$ cat src/rtl/fetch_pkg.sv
// Shared types and constants for the instruction-fetch controller.
// Latency: n/a (declarations only).
// Backpressure: n/a.
package fetch_pkg;

    // Fetch FSM states: ISSUE sends the request, WAIT waits for the memory,
    // HOLD parks a returned word while ID is stalled.
    typedef enum logic [1:0] {
        ISSUE = 2'd0,
        WAIT  = 2'd1,
        HOLD  = 2'd2
    } fetch_state_t;

    localparam logic [31:0] RESET_PC_DEFAULT = 32'h0000_3000;
    localparam logic [31:0] INSTR_NOP        = 32'h0000_0000;

    // Sequential step and link offset; both wrap modulo 2^32.
    localparam logic [31:0] PC_STEP     = 32'd4;
    localparam logic [31:0] LINK_OFFSET = 32'd8;

    function automatic logic [31:0] pc_plus(input logic [31:0] base,
                                            input logic [31:0] offset);
        return base + offset;
    endfunction

endpackage

$ cat src/rtl/fetch_ctrl_if.sv
// Bundle of fetch-controller signals: PC register, instruction memory, IF/ID.
// Latency: n/a (wires only).
// Backpressure: id_stall from ID, imem request/valid handshake to memory.
//
// master = fetch controller, slave = environment (PC register, imem, ID).
// dbg_state / dbg_pending_valid expose internal status for observation.
interface fetch_ctrl_if;
    import fetch_pkg::*;

    // PC register
    logic [31:0]  pc;
    logic [31:0]  next_pc;
    logic         pc_en;
    // Instruction memory
    logic         imem_req;
    logic [31:0]  imem_addr;
    logic         imem_rvalid;
    logic [31:0]  imem_rdata;
    // ID stage control
    logic         id_stall;
    logic         redirect;
    logic [31:0]  redirect_target;
    // IF/ID register
    logic [31:0]  D_instr;
    logic [31:0]  D_pc;
    logic [31:0]  D_pc8;
    logic         D_valid;
    // Status
    fetch_state_t dbg_state;
    logic         dbg_pending_valid;

    modport master (
        input  pc, imem_rvalid, imem_rdata, id_stall, redirect, redirect_target,
        output next_pc, pc_en, imem_req, imem_addr,
        output D_instr, D_pc, D_pc8, D_valid,
        output dbg_state, dbg_pending_valid
    );

    modport slave (
        output pc, imem_rvalid, imem_rdata, id_stall, redirect, redirect_target,
        input  next_pc, pc_en, imem_req, imem_addr,
        input  D_instr, D_pc, D_pc8, D_valid,
        input  dbg_state, dbg_pending_valid
    );

endinterface

$ cat src/rtl/if_id_reg.sv
// IF/ID pipeline register with load / clear-valid / hold control and link adder.
// Latency: 1 cycle from load_i to outputs.
// Backpressure: holds all outputs whenever neither load_i nor clr_valid_i is set.
//
// Ports: clk_i, reset_i (sync, active-high); load_i captures instr_i/pc_i and
// sets valid; clr_valid_i inserts a bubble keeping the data fields; outputs
// instr_o, pc_o, pc8_o (= pc_o + 8) and valid_o.
module if_id_reg
    import fetch_pkg::*;
#(
    parameter logic [31:0] RESET_PC = RESET_PC_DEFAULT
) (
    input  logic        clk_i,
    input  logic        reset_i,
    input  logic        load_i,
    input  logic        clr_valid_i,
    input  logic [31:0] instr_i,
    input  logic [31:0] pc_i,
    output logic [31:0] instr_o,
    output logic [31:0] pc_o,
    output logic [31:0] pc8_o,
    output logic        valid_o
);

    logic [31:0] instr_q, instr_d;
    logic [31:0] pc_q,    pc_d;
    logic [31:0] pc8_q,   pc8_d;
    logic        valid_q, valid_d;

    always_comb begin
        instr_d = instr_q;
        pc_d    = pc_q;
        pc8_d   = pc8_q;
        valid_d = valid_q;
        if (load_i) begin
            instr_d = instr_i;
            pc_d    = pc_i;
            pc8_d   = pc_plus(pc_i, LINK_OFFSET);
            valid_d = 1'b1;
        end else if (clr_valid_i) begin
            // Bubble: only the valid bit drops, data fields keep their values.
            valid_d = 1'b0;
        end
    end

    always_ff @(posedge clk_i) begin
        if (reset_i) begin
            instr_q <= INSTR_NOP;
            pc_q    <= RESET_PC;
            pc8_q   <= pc_plus(RESET_PC, LINK_OFFSET);
            valid_q <= 1'b0;
        end else begin
            instr_q <= instr_d;
            pc_q    <= pc_d;
            pc8_q   <= pc8_d;
            valid_q <= valid_d;
        end
    end

    assign instr_o = instr_q;
    assign pc_o    = pc_q;
    assign pc8_o   = pc8_q;
    assign valid_o = valid_q;

endmodule

$ cat src/rtl/fetch_ctrl.sv
// Instruction-fetch controller: one imem request per PC, IF/ID ownership, redirects.
// Latency: request at t, response at t+L, IF/ID loads at end of t+L, next request t+L+1.
// Backpressure: id_stall parks a returned word in a hold buffer; no new request until delivered.
//
// Ports: clk, reset (sync, active-high), bus (fetch_ctrl_if.master) carrying the
// PC register interface, imem request/response, ID stall/redirect and IF/ID outputs.
module fetch_ctrl
    import fetch_pkg::*;
#(
    parameter logic [31:0] RESET_PC = RESET_PC_DEFAULT
) (
    input  logic         clk,
    input  logic         reset,
    fetch_ctrl_if.master bus
);

    fetch_state_t state_q, state_d;
    logic [31:0]  hold_q, hold_d;
    logic         pend_vld_q, pend_vld_d;
    logic [31:0]  pend_tgt_q, pend_tgt_d;

    logic         req;
    logic         load;
    logic         clr_valid;
    logic         pc_en;
    logic         take_redirect;
    logic [31:0]  load_instr;
    logic [31:0]  pc_inc;
    logic [31:0]  next_pc;

    // Redirects are only meaningful when ID actually advances.
    assign take_redirect = bus.redirect && !bus.id_stall;
    assign pc_inc        = pc_plus(bus.pc, PC_STEP);

    // FSM next-state and IF/ID control
    always_comb begin
        state_d    = state_q;
        hold_d     = hold_q;
        req        = 1'b0;
        load       = 1'b0;
        pc_en      = 1'b0;
        load_instr = hold_q;
        unique case (state_q)
            ISSUE: begin
                // No request while reset is held; the memory is being reset too.
                req     = !reset;
                state_d = WAIT;
            end
            WAIT: begin
                if (bus.imem_rvalid) begin
                    if (!bus.id_stall) begin
                        load       = 1'b1;
                        load_instr = bus.imem_rdata;
                        pc_en      = 1'b1;
                        state_d    = ISSUE;
                    end else begin
                        hold_d  = bus.imem_rdata;
                        state_d = HOLD;
                    end
                end
            end
            HOLD: begin
                // Released on the first unstalled edge with no extra latency.
                if (!bus.id_stall) begin
                    load    = 1'b1;
                    pc_en   = 1'b1;
                    state_d = ISSUE;
                end
            end
            default: state_d = ISSUE;
        endcase
    end

    // Any unstalled cycle that does not load becomes a bubble in ID.
    assign clr_valid = !bus.id_stall && !load;

    // Next-PC: a redirect seen earlier in this fetch beats one arriving now;
    // both beat sequential flow. The word being delivered is the delay slot.
    always_comb begin
        next_pc = pc_inc;
        if (pc_en) begin
            if (pend_vld_q) begin
                next_pc = pend_tgt_q;
            end else if (take_redirect) begin
                next_pc = bus.redirect_target;
            end
        end
    end

    // Pending redirect latch: remembers a redirect that arrived while the PC
    // could not advance; a later one overwrites the target.
    always_comb begin
        pend_vld_d = pend_vld_q;
        pend_tgt_d = pend_tgt_q;
        if (pc_en) begin
            pend_vld_d = 1'b0;
        end else if (take_redirect) begin
            pend_vld_d = 1'b1;
            pend_tgt_d = bus.redirect_target;
        end
    end

    always_ff @(posedge clk) begin
        if (reset) begin
            state_q    <= ISSUE;
            hold_q     <= INSTR_NOP;
            pend_vld_q <= 1'b0;
            pend_tgt_q <= '0;
        end else begin
            state_q    <= state_d;
            hold_q     <= hold_d;
            pend_vld_q <= pend_vld_d;
            pend_tgt_q <= pend_tgt_d;
        end
    end

    if_id_reg #(
        .RESET_PC (RESET_PC)
    ) u_if_id (
        .clk_i       (clk),
        .reset_i     (reset),
        .load_i      (load),
        .clr_valid_i (clr_valid),
        .instr_i     (load_instr),
        .pc_i        (bus.pc),
        .instr_o     (bus.D_instr),
        .pc_o        (bus.D_pc),
        .pc8_o       (bus.D_pc8),
        .valid_o     (bus.D_valid)
    );

    assign bus.imem_req          = req;
    assign bus.imem_addr         = bus.pc;
    assign bus.pc_en             = pc_en;
    assign bus.next_pc           = next_pc;
    assign bus.dbg_state         = state_q;
    assign bus.dbg_pending_valid = pend_vld_q;

endmodule

$ cat src/flat_wrapper.sv
// flat-port wrapper written by rule: the top's interface ports become plain ports
module fetch_ctrl_flat import fetch_pkg::*;
#(
    parameter logic [31:0] RESET_PC = RESET_PC_DEFAULT
)
  (clk, reset, bus_pc, bus_imem_rvalid, bus_imem_rdata, bus_id_stall, bus_redirect, bus_redirect_target, bus_next_pc, bus_pc_en, bus_imem_req, bus_imem_addr, bus_D_instr, bus_D_pc, bus_D_pc8, bus_D_valid, bus_dbg_state, bus_dbg_pending_valid);
  fetch_ctrl_if bus_i ();
  input  logic clk;
  input  logic reset;
  input wire logic [$bits(bus_i.pc)-1:0] bus_pc;
  input wire logic [$bits(bus_i.imem_rvalid)-1:0] bus_imem_rvalid;
  input wire logic [$bits(bus_i.imem_rdata)-1:0] bus_imem_rdata;
  input wire logic [$bits(bus_i.id_stall)-1:0] bus_id_stall;
  input wire logic [$bits(bus_i.redirect)-1:0] bus_redirect;
  input wire logic [$bits(bus_i.redirect_target)-1:0] bus_redirect_target;
  output wire logic [$bits(bus_i.next_pc)-1:0] bus_next_pc;
  output wire logic [$bits(bus_i.pc_en)-1:0] bus_pc_en;
  output wire logic [$bits(bus_i.imem_req)-1:0] bus_imem_req;
  output wire logic [$bits(bus_i.imem_addr)-1:0] bus_imem_addr;
  output wire logic [$bits(bus_i.D_instr)-1:0] bus_D_instr;
  output wire logic [$bits(bus_i.D_pc)-1:0] bus_D_pc;
  output wire logic [$bits(bus_i.D_pc8)-1:0] bus_D_pc8;
  output wire logic [$bits(bus_i.D_valid)-1:0] bus_D_valid;
  output wire logic [$bits(bus_i.dbg_state)-1:0] bus_dbg_state;
  output wire logic [$bits(bus_i.dbg_pending_valid)-1:0] bus_dbg_pending_valid;
  assign bus_i.pc = bus_pc;
  assign bus_i.imem_rvalid = bus_imem_rvalid;
  assign bus_i.imem_rdata = bus_imem_rdata;
  assign bus_i.id_stall = bus_id_stall;
  assign bus_i.redirect = bus_redirect;
  assign bus_i.redirect_target = bus_redirect_target;
  assign bus_next_pc = bus_i.next_pc;
  assign bus_pc_en = bus_i.pc_en;
  assign bus_imem_req = bus_i.imem_req;
  assign bus_imem_addr = bus_i.imem_addr;
  assign bus_D_instr = bus_i.D_instr;
  assign bus_D_pc = bus_i.D_pc;
  assign bus_D_pc8 = bus_i.D_pc8;
  assign bus_D_valid = bus_i.D_valid;
  assign bus_dbg_state = bus_i.dbg_state;
  assign bus_dbg_pending_valid = bus_i.dbg_pending_valid;
  fetch_ctrl #(.RESET_PC(RESET_PC)) u_core (.clk(clk), .reset(reset), .bus(bus_i));
endmodule
$ cat config.mk
export PLATFORM = ihp-sg13g2
export DESIGN_NAME = fetch_ctrl_flat
export DESIGN_NICKNAME = d
export VERILOG_FILES = /design/src/rtl/fetch_pkg.sv /design/src/rtl/fetch_ctrl_if.sv /design/src/rtl/if_id_reg.sv /design/src/rtl/fetch_ctrl.sv /design/src/flat_wrapper.sv
export SDC_FILE = /design/constraint.sdc
export NUM_CORES = 1
export LEC_CHECK = 0
export ABC_AREA = 1
export BUFFER_PORTS_ARGS = -buffer_cell sg13g2_buf_2
export CORE_UTILIZATION = 45
export CTS_BUF_LIST = sg13g2_buf_2
export CTS_CLUSTER_DIAMETER = 30
export DETAILED_ROUTE_END_ITERATION = 12
export GPL_TIMING_DRIVEN = 0
export PLACE_DENSITY = 0.71
export SLEW_MARGIN = 10
export SYNTH_ARGS = -nofsm -noshare
export SYNTH_HDL_FRONTEND = slang
export SYNTH_HIERARCHICAL = 1
export SYNTH_SLANG_ARGS = --single-unit
$ cat constraint.sdc
create_clock -name clk -period 4.32 [get_ports clk]
set_input_delay 0.864 -clock clk [delete_from_list [all_inputs] [get_ports clk]]
set_output_delay 0.864 -clock clk [all_outputs]
set_load 0.03 [all_outputs]
== Word level (Yosys, flattened, before mapping) ==
Cells that the tools add are included.

* Register bits after elaboration: 164

* Add/sub/neg operators: 2
* Equal/unequal tests: 4
* Muxes and demuxes: 16
* Bitwise gates (word level): 1
* Reduce and logical (&&, ||, !) cells: 11

{| class="wikitable"
|+ Operators with widths
! operator !! count
|-
| $mux 32 || 6
|-
| $add 32x3->32 const B || 1
|-
| $add 32x4->32 const B || 1
|-
| $mux 2 || 3
|-
| $pmux 2 s3 || 1
|-
| $mux 1 || 5
|-
| $ne 2x2->1 const B || 2
|-
| $reduce_and 2->1 || 2
|-
| $logic_not 1->1 || 3
|-
| $reduce_and 3->1 || 1
|-
| $eq 2x1->1 const B || 1
|-
| $eq 2x2->1 const B || 1
|-
| $logic_and 1x1->1 || 2
|-
| $logic_not 2->1 || 1
|-
| $pmux 1 s2 || 1
|-
| $reduce_bool 2->1 || 1
|-
| $reduce_or 2->1 || 1
|-
| $not 1->1 || 1
|}

== Depth between registers and ports, before layout ==
Gate-level depths: netlist of run 1.

* Depth after elaboration: 7
* Gate-level depth with buffers: 15
* Mapped depth without buffers: 15

== Cells and area by module ==
The synthesis of run 1 kept the hierarchy.

{| class="wikitable"
|+ Modules (own cells, without submodules)
! module !! instances !! cells an instance !! area each (um2) !! seq. area each (um2)
|-
| fetch_ctrl || 1 || 660 || 8144.4 || 3282.2
|-
| if_id_reg || 1 || 454 || 7664.0 || 4604.9
|}

== Worst setup path before layout of run 1 ==
No wires, ideal clock.

* Path kind: input to output
* Start: in bus_pc[4]
* End: out bus_next_pc[28]
* Data arrival time: 2896 ps
* Slack: 560 ps
* Stages on the path: 14
* Cells stage by stage: inv_1 nor3_2 nand4_1 nor3_2 nand4_1 nor3_2 nand4_1 nor3_2 nand4_1 nor3_2 nand2_2 nor2_2 xnor2_1 a21oi_1

* Word-level cells in the longest chain between the ends: 4

{| class="wikitable"
|+ Ends and longest elaborated chain
! what !! line !! source
|-
| from (decl) || flat_wrapper.sv:10 || <nowiki>input wire logic [$bits(bus_i.pc)-1:0] bus_pc;</nowiki>
|-
| $add 32x3->32 * || fetch_pkg.sv:23 || <nowiki>return base + offset;</nowiki>
|-
| $mux 32 || fetch_ctrl.sv:84 || <nowiki>end else if (take_redirect) begin</nowiki>
|-
| $mux 32 || fetch_ctrl.sv:82 || <nowiki>if (pend_vld_q) begin</nowiki>
|-
| $mux 32 * || fetch_ctrl.sv:81 || <nowiki>if (pc_en) begin</nowiki>
|-
| to (decl) || flat_wrapper.sv:16 || <nowiki>output wire logic [$bits(bus_i.next_pc)-1:0] bus_next_pc;</nowiki>
|}

Mark *: on every way between the ends. The rest lies on a longest branch, timed or not.

== Worst setup path after layout of run 1 ==
* Start: in bus_pc[3]
* End: out bus_next_pc[30]

Same word-level chain as after synthesis.

==> results summary, run 1 <==
The flow ran to the end, but the final reports show violations. The final reports fail on max-fanout violations. The gate count after technology mapping is 1,114. TritonCTS created 49 clock buffers. The cell area after synthesis is 0.01581 mm^2.

The tree is rooted in a sg13g2_buf_2. The switching fraction of total power is 0.2228. The sequential share of the synthesized area came out at 0.4989.

The via total after detailed routing came out at 9,175. Of the cells placed in the final design, the portion with a size suffix greater than 1 is 0.1980. The sequential fraction of design power is 0.667. Each instance of the synthesized netlist takes up on average 14.19 um^2. The routed length on Metal2 is 22.34 mm. The number of buffers on the longest clock path came out at 3.

The max-cap check violation count is 0. The max-slew violation count is 0. The detailed-router iteration count before antenna repair is 4. The number of routed nets with antenna violations came out at 0. The path class of the tightest hold or removal check is reg -> reg. The number of sinks on the clock net came out at 161. The number of tap instances came out at 0.

The combinational share of power is 0.147. The number of buffers inserted by hold repair at cts is 0. The post-cts repair resize count came out at 0. The normalized max-slew margin came out at 0.8685. The average detailed-routed wire length per instance came out at 27.00 um. The share of the clock period used by the worst path after layout is 0.9503.

The setup path with the least slack is of type in -> out. The maximum fanout along the worst path is 7. After detailed routing, the total wire length is 45.00 mm. The placer's final routability congestion estimate came out at 0.5951. The Metal4 wire length came out at 2.114 mm. The core area came out at 0.03458 mm^2. Setup violations remaining at the end of the flow were counted as 0. The number of different library cells in the post-synthesis netlist is 25. After legalization and detailed placement, the total HPWL measured 36.89 mm.

The via count of the first global-routing pass came out at 9,282. The die outline area came out at 0.04948 mm^2. The effective utilization at floorplan is 0.4571. From bottom edge to top edge, the die measures 222.4 um. TritonCTS built the clock tree.

Clock latency on the worst-skew pair, taken at its later pin, is 0.45 ns. The depth of the CTS H-tree is 5. 267 I/O pins were placed. The switching component of the power came out at 0.7105 mW.

Setup repair after global routing left no endpoint under its margin. The count of warnings emitted by yosys came out at 5. The final-report hold violation count was 0. The die is 222.4 um wide. The total power is 3.189 mW. STA puts the critical path data arrival time at 3.24 ns.

In this run the power density over the cells is 156.4 mW/mm^2. The required time of the critical path came out at 3.46 ns. The starting DRC count in detailed routing is 637. The initial antenna violation count is 0. The pin count of the biggest net entering global routing is 17. The row count is 49. The worst-case IR drop observed on VDD is 2782 uV. For flop-to-flop paths, the worst setup slack is 1.97 ns. The clock edge transition at the registers on the reported setup and hold paths is 0.06 ns. The share of total power dissipated in the clock network is 0.186. The remaining global-route overflow came out at 0. In the global route stage, overall resource usage came out at 0.1192. The global-route wire length before repair came out at 66.62 mm. The setup skew after layout is 0.02843 ns.

The internal power of the cells totals 2.477 mW. The worst setup path is captured at an output pin. The net total in the final layout is 1,769.

In this run the cell area measured after placement is 0.01988 mm^2. The highest attainable clock frequency came out at 243.6 MHz. The repair_antennas step left the layout with diodes totalling 0. Synthesis inferred 161 register bits.

The post-route standard cell area excluding fillers is 0.02039 mm^2. The number of max-fanout violations in the final report was 1. The routed length on Metal3 is 20.55 mm. STA classifies the critical path startpoint as an input pin. At the pin with the least slew margin, the transition time is 0.3297 ns.

The residual DRC count came out at 0. The post-layout minimum cycle time came out at 4.105 ns. The area growth from synthesis to layout came out at 28.99%.

In the routed layout, each cell is associated on average with a via count of 5.504. Summed over all cells, the static leakage comes to 959.9 nW. The number of buffers added on ports is 265.
[worst max-delay path, cell delays in order]
cell	delay (ns)
sg13g2_buf_2	0.11
sg13g2_nand2_2	0.10
sg13g2_nor3_2	0.15
sg13g2_nand4_1	0.20
sg13g2_nor3_2	0.17
sg13g2_nand4_1	0.20
sg13g2_nor3_2	0.15
sg13g2_nand4_1	0.13
sg13g2_buf_2	0.11
sg13g2_nor3_2	0.13
sg13g2_nand4_1	0.18
sg13g2_buf_1	0.12
sg13g2_nor4_1	0.17
sg13g2_nand2_1	0.10
sg13g2_xor2_1	0.12
sg13g2_a21oi_1	0.09
sg13g2_buf_2	0.14
[cells by family after synthesis]
group,after synthesis,share of synthesized area
AO/OA/AOI/OAI,430,0.2491
XOR/XNOR,35,0.03214
AND/OR/NAND/NOR,205,0.1100
other,2,0.0009182
flip-flops,161,0.4989
buffers and inverters,281,0.1089
[placed cells by master, fill, tap and decap left out]
cell | synthesis | final
sg13g2_buf_2 | 0 | 315
sg13g2_a21oi_1 | 217 | 217
sg13g2_o21ai_1 | 198 | 198
sg13g2_buf_1 | 106 | 184
sg13g2_inv_1 | 175 | 176
sg13g2_dfrbpq_1 | 161 | 161
sg13g2_tiehi | 2 | 161
sg13g2_nand2_1 | 76 | 76
sg13g2_nor2_1 | 53 | 53
sg13g2_xnor2_1 | 34 | 34
sg13g2_nand4_1 | 14 | 14
sg13g2_nor3_1 | 14 | 14
sg13g2_a22oi_1 | 11 | 11
sg13g2_nor3_2 | 9 | 9
sg13g2_nor2b_1 | 9 | 9
sg13g2_nand2b_1 | 8 | 8
sg13g2_nand3_1 | 8 | 8
sg13g2_and2_1 | 4 | 4
sg13g2_nor4_1 | 3 | 3
sg13g2_nor2_2 | 3 | 3
sg13g2_nand2_2 | 2 | 2
sg13g2_nand3b_1 | 2 | 2
sg13g2_a21o_1 | 2 | 2
sg13g2_xor2_1 | 1 | 1
sg13g2_a221oi_1 | 1 | 1
sg13g2_a21oi_2 | 1 | 1
[final cells by class]
cell class / count / area, um^2
buffer: 106 / 769.3
clock buffer: 49 / 444.5
clock inverter: 1 / 5.443
fill: 2006 / 14190
inverter: 175 / 952.6
multi-input combinational: 670 / 6185
sequential: 161 / 7887
tie: 161 / 1168
timing repair buffer: 344 / 2979
[power groups by stage]
stage	clock network (mW)	logic [mW]	registers (mW)
5_1_grt	0.665	0.514	2.13
3_3_place_gp	0	0.442	2.16
6_report	0.593	0.469	2.13
3_5_place_dp	0	0.465	2.16
4_1_cts	0.597	0.467	2.13
2_1_floorplan	0	0.215	2.20
[metal layers]
metal / global-route usage / part of all wire / vias to the layer above
Metal2: 0.2861 / 0.50 / 4203
Metal4: 0.004433 / 0.047 / 0
Metal5: 0 / 0 / -
Metal3: 0.1954 / 0.46 / 275
Metal1: - / - / 4697
[registers in the layout, indices dropped and copies added, names as in the netlist]
name	count
u_core/hold_q	32
u_core/u_if_id/instr_o	32
u_core/pend_tgt_q	32
u_core/u_if_id/valid_o	1
u_core/bus.dbg_pending_valid	1
u_core/u_if_id/pc8_o	29
u_core/bus.dbg_state	2
u_core/u_if_id/pc_o	32
[stage by stage]
step                      utilization  setup WS [ns]  TNS, ns  instances  hold WS [ns]
after floorplan                     -         0.5596        0       1273        0.2659
after global placement         0.5600        0.07691        0       1538        0.2765
after detailed placement       0.5749       -0.07265  -0.1908       1609        0.2793
after CTS                      0.5881        0.03847        0       1660        0.2975
after global routing           0.5896        0.02334        0       1667        0.3179
final                          0.5896         0.2145        0       1667        0.2968
[synthesized netlist by cell type (all sizes together)]
library cell    n  area, um^2
nand2          78       573.4
buf           106       769.3
a221oi          1       14.52
nor4            3       32.66
nand4          14       152.4
nor2           56       417.3
nor2b           9       81.65
inv           175       952.6
nand2b          8       72.58
a21o            2       25.40
nand3b          2       25.40
and2            4       36.29
nor3           23       274.0
tiehi           2       14.52
nand3           8       72.58
a21oi         218        1983
o21ai         198        1796
dfrbpq        161        7887
xnor2          34       493.5
xor2            1       14.52
a22oi          11       119.3
[path summary, 6_finish.rpt]
check / endpoint / cells after the start / start
hold reg to reg: u_core/pend_tgt_q[29]$_SDFFE_PP0P_ / 2 / u_core/pend_tgt_q[29]$_SDFFE_PP0P_
hold / removal: u_core/pend_tgt_q[29]$_SDFFE_PP0P_ / 2 / u_core/pend_tgt_q[29]$_SDFFE_PP0P_
setup reg to reg: u_core/u_if_id/pc_o[8]$_SDFFE_PP0P_ / 12 / u_core/bus.dbg_state[0]$_SDFFE_PP0P_
setup / recovery: bus_next_pc[30] / 17 / bus_pc[3]
[what timing repair did]
item	in CTS	in global routing
pin swaps	1	4
gates cloned	0	0
setup endpoints to repair	5	7
setup buffers	1	7
Note: power is estimated with default switching activity, not from simulation.
==> run 2: changes to the inputs <==
--- a/config.mk
+++ b/config.mk
@@ -8,4 +8,5 @@
 export ABC_AREA = 1
 export BUFFER_PORTS_ARGS = -buffer_cell sg13g2_buf_2
+export CORE_ASPECT_RATIO = 0.8
 export CORE_UTILIZATION = 45
 export CTS_BUF_LIST = sg13g2_buf_2
@@ -13,5 +14,5 @@
 export DETAILED_ROUTE_END_ITERATION = 12
 export GPL_TIMING_DRIVEN = 0
-export PLACE_DENSITY = 0.71
+export PLACE_DENSITY = 0.77
 export SLEW_MARGIN = 10
 export SYNTH_ARGS = -nofsm -noshare
==> constraint.sdc (replaced) <==
create_clock -name clk -period 4.32 [get_ports clk]
set_input_delay 0.216 -clock clk [delete_from_list [all_inputs] [get_ports clk]]
set_output_delay 0.216 -clock clk [all_outputs]
set_load 0.03 [all_outputs]
==> run 2 against run 1 <==
  * The run still ends with max-fanout violations unresolved
  * Worst hold slack worse by 0.24 ns
  * Combinational power is 12% higher
  * Setup slack better by 0.50 ns
  * Register-to-register slack hardly changed
  * Clock-buffer cell count stayed put
  * Non-clock buffer count is 72 higher
  * Via count is 7.1% higher
  * Largest power group unchanged
==> results summary, run 2 (synthesis gave the netlist of run 1 again) <==
Status: finished, violations left (unchanged). Failing checks: max-fanout violations (unchanged). RSZ-0062 raised after global routing: false (unchanged). Most frequent cells in the layout: sg13g2_buf_2 (314), sg13g2_a21oi_1 (217), sg13g2_o21ai_1 (198) (was sg13g2_buf_2 (315), sg13g2_a21oi_1 (217), sg13g2_o21ai_1 (198)). The most common cell after layout, fill and taps aside is sg13g2_buf_2 (unchanged). The pin count of the biggest net entering global routing was 17 (unchanged).

The maximum cell stage delay along the critical path came to 0.36 ns (was 0.20 ns). The via total after detailed routing came out at 9,831 (was 9,175). The worst hold-check path type is in -> reg (was reg -> reg). The final-report hold violation count is 0 (unchanged). The clock edge transition at the registers on the reported setup and hold paths is 0.05 ns (was 0.06 ns).

The average detailed-routed wire length per instance came out at 27.67 um (was 27.00 um). The post-layout minimum cycle time was 3.603 ns (was 4.105 ns). The number of instances in the placed design is 1,609 (unchanged). The die width is 244.6 um (was 222.4 um). The setup skew after layout came out at 0.02604 ns (was 0.02843 ns).

The CTS tree is built (unchanged). The length in cells of the worst reg-to-reg path is 12 (unchanged). The via count normalized by instance count came out at 5.653 (was 5.504). The placer's final routability congestion estimate is 0.5601 (was 0.5951). The post-CTS setup buffer count is 0 (was 1). The slowest cell on the critical path is sg13g2_dlygate4sd3_1 (was sg13g2_nand4_1). The post-cts repair resize count is 0 (unchanged). The max-cap check violation count came out at 0 (unchanged). The via count of the first global-routing pass is 9,793 (was 9,282). The timing endpoint of the critical path is bus_next_pc[31] (was bus_next_pc[30]). The worst hold path startpoint was bus_pc[14] (was u_core/pend_tgt_q[29]$_SDFFE_PP0P_). The die outline area came out at 0.04956 mm^2 (was 0.04948 mm^2). The TritonCTS buffer count is 49 (unchanged). The clock tree root buffer cell is sg13g2_buf_2 (unchanged). The startpoint-to-endpoint class of the critical path is in -> out (unchanged). The number of buffers inserted by hold repair at cts is 72 (was 0). The boundary pin count is 267 (unchanged). The worst flop-to-flop path startpoint was u_core/bus.dbg_state[0]$_SDFFE_PP0P_ (unchanged). The remaining global-route overflow is 0 (unchanged). The detailed-router iteration count before antenna repair came out at 5 (was 4). The clock insertion delay at the later pin of the skew report is 0.45 ns (about the same).

The starting DRC count in detailed routing was 675 (was 637). The library cell appearing most often on the critical path is sg13g2_nand4_1. The residual DRC count came out at 0 (unchanged). The antenna diode instance count came out at 0 (unchanged). The largest delay contributor family on the critical path was simple AND/OR/NAND/NOR gates (unchanged). The depth of the CTS H-tree is 5 (unchanged). The number of setup violations in the final report is 0 (unchanged).

The maximum vdd drop is 2593 uV (was 2782 uV). The net total in the final layout is 1,841 (was 1,769). The initial antenna violation count came to 0 (unchanged).

The data arrival time of the worst path came out at 3.39 ns (was 3.24 ns). The leakage power total was 888.5 nW (was 959.9 nW). The post-route setup TNS was 0 ns (unchanged).

The pre-CTS setup slack is 1.218 ns (was -0.07265 ns). The critical path endpoint category was an output pin (unchanged). The number of buffer and inverter stages on the critical path is 4 (unchanged).

Crit path cell chain: dlygate4sd3_1 -> buf_2 -> inv_1 -> nor3_2 -> nand4_1 -> nor3_2 -> nand4_1 -> nor3_2 -> nand4_1 -> nor3_2 -> nand4_1 -> nor4_1 -> nand4_1 -> nor2b_1 -> nor2b_1 -> buf_2 (was buf_2 -> nand2_2 -> nor3_2 -> nand4_1 -> nor3_2 -> nand4_1 -> nor3_2 -> nand4_1 -> buf_2 -> nor3_2 -> nand4_1 -> buf_1 -> nor4_1 -> nand2_1 -> xor2_1 -> a21oi_1 -> buf_2). The aggregate global-route resource usage is 0.1245 (was 0.1192). The maximum fanout along the worst path was 6 (was 7). The worst flop-to-flop path endpoint was u_core/u_if_id/pc8_o[13]$_SDFFE_PP1P_ (was u_core/u_if_id/pc_o[8]$_SDFFE_PP0P_).

The filler-free cell count of the finished design came out at 1,739 (was 1,667). The post-detailed-placement half-perimeter wirelength is 37.92 mm (was 36.89 mm). The required time of the critical path is 4.10 ns (was 3.46 ns). The share of cells above drive strength 1 is 0.1892 (was 0.1980). The start point of the critical path is bus_pc[4] (was bus_pc[3]). The total of fill cells in the finished design was 1,801 (was 2,006). The number of max-fanout violations in the final report is 1 (unchanged). The area growth from synthesis to layout was 36.88% (was 28.99%). The row count came out at 43 (was 49).

The core area is 0.03402 mm^2 (was 0.03458 mm^2). The worst setup slack for register-to-register paths came to 1.96 ns (was 1.97 ns). The total power divided by cell area is 150.1 mW/mm^2 (was 156.4 mW/mm^2).

The number of tap instances came out at 0 (unchanged). The max-slew violation count is 0 (unchanged). The total power was 3.247 mW (was 3.189 mW). The number of routed nets with antenna violations is 0 (unchanged). The number of buffers added on ports was 265 (unchanged). The number of buffers on the longest clock path came to 3 (unchanged).

The type of element launching the critical path was an input pin (unchanged). The total length of routed wires is 48.12 mm (was 45.00 mm). The share of the clock period used by the worst path after layout is 0.8339 (was 0.9503).

The number of sinks on the clock net came out at 161 (unchanged). The final setup slack of the worst path is 0.7174 ns (was 0.2145 ns). The logic depth of the worst setup path including buffers is 16 (was 17).

The global-route wire length before repair came out at 70.30 mm (was 66.62 mm). The pin slew with the least headroom to its limit came to 0.3443 ns (was 0.3297 ns). The core occupancy in the finished layout was 0.6361 (was 0.5896). The effective utilization at floorplan came out at 0.4647 (was 0.4571).

The vertical extent of the die came to 202.6 um (was 222.4 um). The normalized max-slew margin is 0.8627 (was 0.8685). The highest attainable clock frequency is 277.6 MHz (was 243.6 MHz).
run 2: changes by cell type in the layout (fill, tap and decap cells not counted):
cell / previous run / this run
sg13g2_buf_1: 184 / 177
sg13g2_buf_2: 315 / 314
sg13g2_dlygate4sd3_1: 0 / 80
run 2: through the flow:
stage               area, um^2  hold WS [ns]
CTS                      21510      0.005708
finish                   21640       0.05396
floorplan                16960        0.2659
global placement         19370        0.2757
detailed placement       19880        0.2808
global route             21640      0.004529
run 2: area by class of cell:
cell class / count / area [um^2] / share of cell area
Sequential cell: 161 / 7887 / 0.3645
Multi-Input combinational cell: 670 / 6185 / 0.2858
Timing Repair Buffer: 416 / 4226 / 0.1953
Tie cell: 161 / 1168 / 0.05400
Inverter: 175 / 952.6 / 0.04402
Buffer: 106 / 769.3 / 0.03555
Clock buffer: 49 / 444.5 / 0.02054
Clock inverter: 1 / 5.443 / 0.0002516
run 2: power by group:
group          switching (mW)  total, mW  internal (mW)
Clock                   0.369      0.594          0.225
Combinational           0.335      0.524          0.189
Sequential             0.0262       2.13           2.10
run 2: worst min path at each step:
stage | end | slack [ns] | cells after the start
3_3_place_gp | u_core/pend_tgt_q[12]$_SDFFE_PP0P_ | 0.28 | 2
6_report | u_core/u_if_id/pc_o[14]$_SDFFE_PP0P_ | 0.05 | 3
5_1_grt | u_core/u_if_id/pc_o[14]$_SDFFE_PP0P_ | 0.005 | 3
4_1_cts | u_core/u_if_id/pc8_o[13]$_SDFFE_PP1P_ | 0.006 | 3
2_1_floorplan | u_core/pend_tgt_q[30]$_SDFFE_PP0P_ | 0.27 | 2
3_5_place_dp | u_core/pend_tgt_q[12]$_SDFFE_PP0P_ | 0.28 | 2
run 2: routing by layer:
metal | part of all wire | wire [um] | global-route usage | vias to the layer above
Metal4 | 0.059 | 2850 | 0.004898 | 10
Metal1 | - | - | - | 4836
Metal5 | 0.0018 | 89 | 0 | -
Metal2 | 0.50 | 23990 | 0.3002 | 4533
Metal3 | 0.44 | 21190 | 0.2015 | 452
run 2: worst min-delay path: stages:
cell and delay (ns):
sg13g2_buf_2 0.10, sg13g2_inv_1 0.07, sg13g2_a21oi_1 0.07
==> run 3: changes to the inputs <==
clock period = 3.5 ns   (was 4.32 ns; I/O delays follow)
==> run 3 against run 2 <==
  * The flow still finishes with violations (max-fanout violations)
  * First-iteration DRC count up 1.8%
  * Wire length up 1.0%
  * Final area up 1.1%
  * Via count up 1.9%
  * Combinational power up 25%
  * Global-route usage up 0.075 points
  * Setup slack worse by 0.50 ns
  * Die area unchanged
  * Critical path depth up 2
  * Largest cell class unchanged
  * Highest routed layer unchanged
==> results summary, run 3 (synthesis gave the netlist of run 1 again) <==
The max-cap check violation count was 0 (unchanged). The aggregate global-route resource usage came to 0.1252 (was 0.1245). The startpoint-to-endpoint class of the critical path is in -> out (unchanged). The worst flop-to-flop path startpoint is u_core/bus.dbg_state[0]$_SDFFE_PP0P_ (unchanged). The number of sinks on the clock net came out at 161 (unchanged). The leakage power total is 876.4 nW (was 888.5 nW). The switching component of the power was 0.9084 mW (was 0.7304 mW). The clock edge transition at the registers on the reported setup and hold paths is 0.06 ns (was 0.05 ns). The via count normalized by instance count is 5.703 (was 5.653). The combinational share of power was 0.163 (was 0.161).

Crit path cell chain: dlygate4sd3_1 -> buf_2 -> inv_1 -> nor3_2 -> nand4_1 -> nor3_2 -> nand4_1 -> buf_4 -> nor3_2 -> nand4_1 -> buf_2 -> nor3_2 -> nand4_1 -> nor4_1 -> nand4_1 -> nor2b_1 -> nor2b_1 -> buf_2 (was dlygate4sd3_1 -> buf_2 -> inv_1 -> nor3_2 -> nand4_1 -> nor3_2 -> nand4_1 -> nor3_2 -> nand4_1 -> nor3_2 -> nand4_1 -> nor4_1 -> nand4_1 -> nor2b_1 -> nor2b_1 -> buf_2). The starting DRC count in detailed routing came out at 687 (was 675). The vertical extent of the die came out at 202.6 um (unchanged). The effective utilization at floorplan was 0.4647 (unchanged). The number of buffers added on ports is 265 (unchanged).

Status: finished, violations left (unchanged). The sequential fraction of design power is 0.653 (was 0.656). The worst setup slack for register-to-register paths is 1.12 ns (was 1.96 ns). The hold-critical path depth was 3 (unchanged).

The Metal4 track demand over resource was 0.005843 (was 0.004898). The internal cell power came out at 3.112 mW (was 2.516 mW). The type of element launching the critical path was an input pin (unchanged). The via count of the first global-routing pass came to 9,854 (was 9,793). The post-layout minimum cycle time came out at 3.279 ns. The row count is 43 (unchanged). The average detailed-routed wire length per instance is 27.67 um (about the same).

The maximum vdd drop came to 3201 uV (was 2593 uV). The highest-utilization routing layer at the global route stage is Metal2 (unchanged). The global-route wire length before repair came out at 70.72 mm (was 70.30 mm).

The filler-free cell count of the finished design came to 1,757 (was 1,739). The slowest cell on the critical path is sg13g2_dlygate4sd3_1 (unchanged). The via total after detailed routing came out at 10,020 (was 9,831). The share of cells above drive strength 1 was 0.1884 (was 0.1892). The TritonCTS buffer count came out at 49 (unchanged). The post-cts repair resize count is 0 (unchanged). The critical path endpoint category is an output pin (unchanged). The die outline area is 0.04956 mm^2 (unchanged). The normalized max-slew margin came out at 0.8629 (was 0.8627).

The post-detailed-placement half-perimeter wirelength came to 37.92 mm (unchanged). The most common cell after layout, fill and taps aside is sg13g2_buf_2 (unchanged). The boundary pin count came out at 267 (unchanged).

The number of instances in the placed design is 1,609 (unchanged). The number of buffers on the longest clock path is 3 (unchanged). The maximum cell stage delay along the critical path came to 0.36 ns (about the same). The placer's final routability congestion estimate is 0.5601 (unchanged). The data arrival time of the worst path came out at 3.10 ns (was 3.39 ns). The number of routed nets with antenna violations came out at 0 (unchanged). The Metal2 track demand over resource in global routing was 0.3012 (was 0.3002). The pin count of the biggest net entering global routing is 17 (unchanged).

The depth of the CTS H-tree was 5 (unchanged). Most frequent cells in the layout: sg13g2_buf_2 (315), sg13g2_a21oi_1 (217), sg13g2_o21ai_1 (198) (was sg13g2_buf_2 (314), sg13g2_a21oi_1 (217), sg13g2_o21ai_1 (198)). The setup skew after layout is 0.02582 ns (was 0.02604 ns). The maximum fanout along the worst path is 6 (unchanged). The total power divided by cell area came out at 183.7 mW/mm^2 (was 150.1 mW/mm^2). The worst hold-check path type is in -> reg (unchanged). The core area came out at 0.03402 mm^2 (unchanged). The net total in the final layout came to 1,859 (was 1,841). The pre-CTS setup slack came out at 0.4802 ns (was 1.218 ns).

The number of max-fanout violations in the final report was 1 (unchanged). The area growth from synthesis to layout came out at 38.45% (was 36.88%). The total power came out at 4.022 mW (was 3.247 mW). The final setup slack of the worst path is 0.2206 ns (was 0.7174 ns). The clock group share of total power is 0.184 (was 0.183). The antenna diode instance count came to 0 (unchanged). The CTS tree is built (unchanged). The length in cells of the worst reg-to-reg path is 12 (unchanged). The switching fraction of total power is 0.2259 (was 0.2249). The number of setup violations in the final report is 0 (unchanged). The number of tap instances is 0 (unchanged). The post-route standard cell area excluding fillers is 0.02189 mm^2 (was 0.02164 mm^2). The remaining global-route overflow came out at 0 (unchanged). The worst flop-to-flop path endpoint is u_core/u_if_id/pc8_o[13]$_SDFFE_PP1P_ (unchanged).

The detailed-router iteration count before antenna repair is 5 (unchanged). The die width came out at 244.6 um (unchanged). The required time of the critical path came to 3.32 ns (was 4.10 ns). The worst hold path startpoint was bus_pc[15] (was bus_pc[14]). The library cell appearing most often on the critical path is sg13g2_nand4_1 (unchanged). The clock insertion delay at the later pin of the skew report came to 0.45 ns (about the same).

The initial antenna violation count is 0 (unchanged). The max-slew violation count came to 0 (unchanged). The Metal3 demand-to-capacity share in global routing is 0.2026 (was 0.2015). The placed instance area came out at 0.01988 mm^2 (unchanged). The total length of routed wires is 48.62 mm (was 48.12 mm). The worst hold endpoint was u_core/u_if_id/pc_o[15]$_SDFFE_PP0P_ (was u_core/u_if_id/pc_o[14]$_SDFFE_PP0P_). The share of the clock period used by the worst path after layout came out at 0.9370. The pin slew with the least headroom to its limit is 0.3438 ns (was 0.3443 ns). The final-report hold violation count came to 0 (unchanged). The residual DRC count is 0 (unchanged). Failing checks: max-fanout violations (unchanged). For this run, the top clock speed supported by timing is 304.9 MHz.

The clock tree root buffer cell was sg13g2_buf_2 (unchanged).
run 3: cell count changes in the layout (fill, tap and decap cells not counted), sizes merged:
cell / previous run / this run
dlygate4sd3: 80 / 92
buf: 491 / 497
run 3: routing by layer:
| layer | vias up | routed length [um] |
|---|---|---|
| Metal1 | 4879 | - |
| Metal2 | 4648 | 24090 |
| Metal3 | 479 | 21360 |
| Metal4 | 14 | 3095 |
| Metal5 | - | 79 |
run 3: worst max-delay path: cells and delay by family:
| family | cells | cell delay [ns] |
|---|---|---|
| AND/OR/NAND/NOR | 12 | 1.95 |
| buffers and inverters | 6 | 0.97 |
run 3: how the worst max path moves through the flow:
stage	from	endpoint	slack [ns]	cells past startpoint
after global routing	bus_pc[4]	bus_next_pc[31]	-0.02	18
after global placement	bus_pc[3]	bus_next_pc[31]	0.52	15
after detailed placement	bus_pc[3]	bus_next_pc[31]	0.48	15
after CTS	bus_pc[4]	bus_next_pc[31]	0.09	16
final	bus_pc[4]	bus_next_pc[31]	0.22	18
after floorplan	bus_pc[4]	bus_next_pc[28]	1.12	14
run 3: final cells by class:
type                       instances  area, um^2
fill                            1789       12130
sequential                       161        7887
multi-input combinational        670        6185
timing repair buffer             434        4474
tie                              161        1168
inverter                         175       952.6
buffer                           106       769.3
clock buffer                      49       444.5
clock inverter                     1       5.443
run 3: timing repair:
item,in CTS,in global routing
endpoints found under the hold margin,95,7
hold buffers,86,6
setup buffers,0,6
setup endpoints to repair,0,7
run 3: power groups by stage:
stage / Clock, mW / Combinational (mW) / Sequential [mW]
floorplan: 0 / 0.266 / 2.72
CTS: 0.731 / 0.640 / 2.63
finish: 0.741 / 0.654 / 2.63
detailed placement: 0 / 0.579 / 2.67
global route: 0.814 / 0.707 / 2.63
global placement: 0 / 0.547 / 2.67
run 3: per-stage QoR:
stage / hold WS, ns / utilization / setup TNS (ns)
detailed placement: 0.2808 / 0.5845 / 0
floorplan: 0.2277 / - / 0
global placement: 0.2757 / 0.5693 / 0
global route: 0.003534 / 0.6434 / -0.02009
finish: 0.03064 / 0.6434 / 0
CTS: 0.01225 / 0.6390 / 0
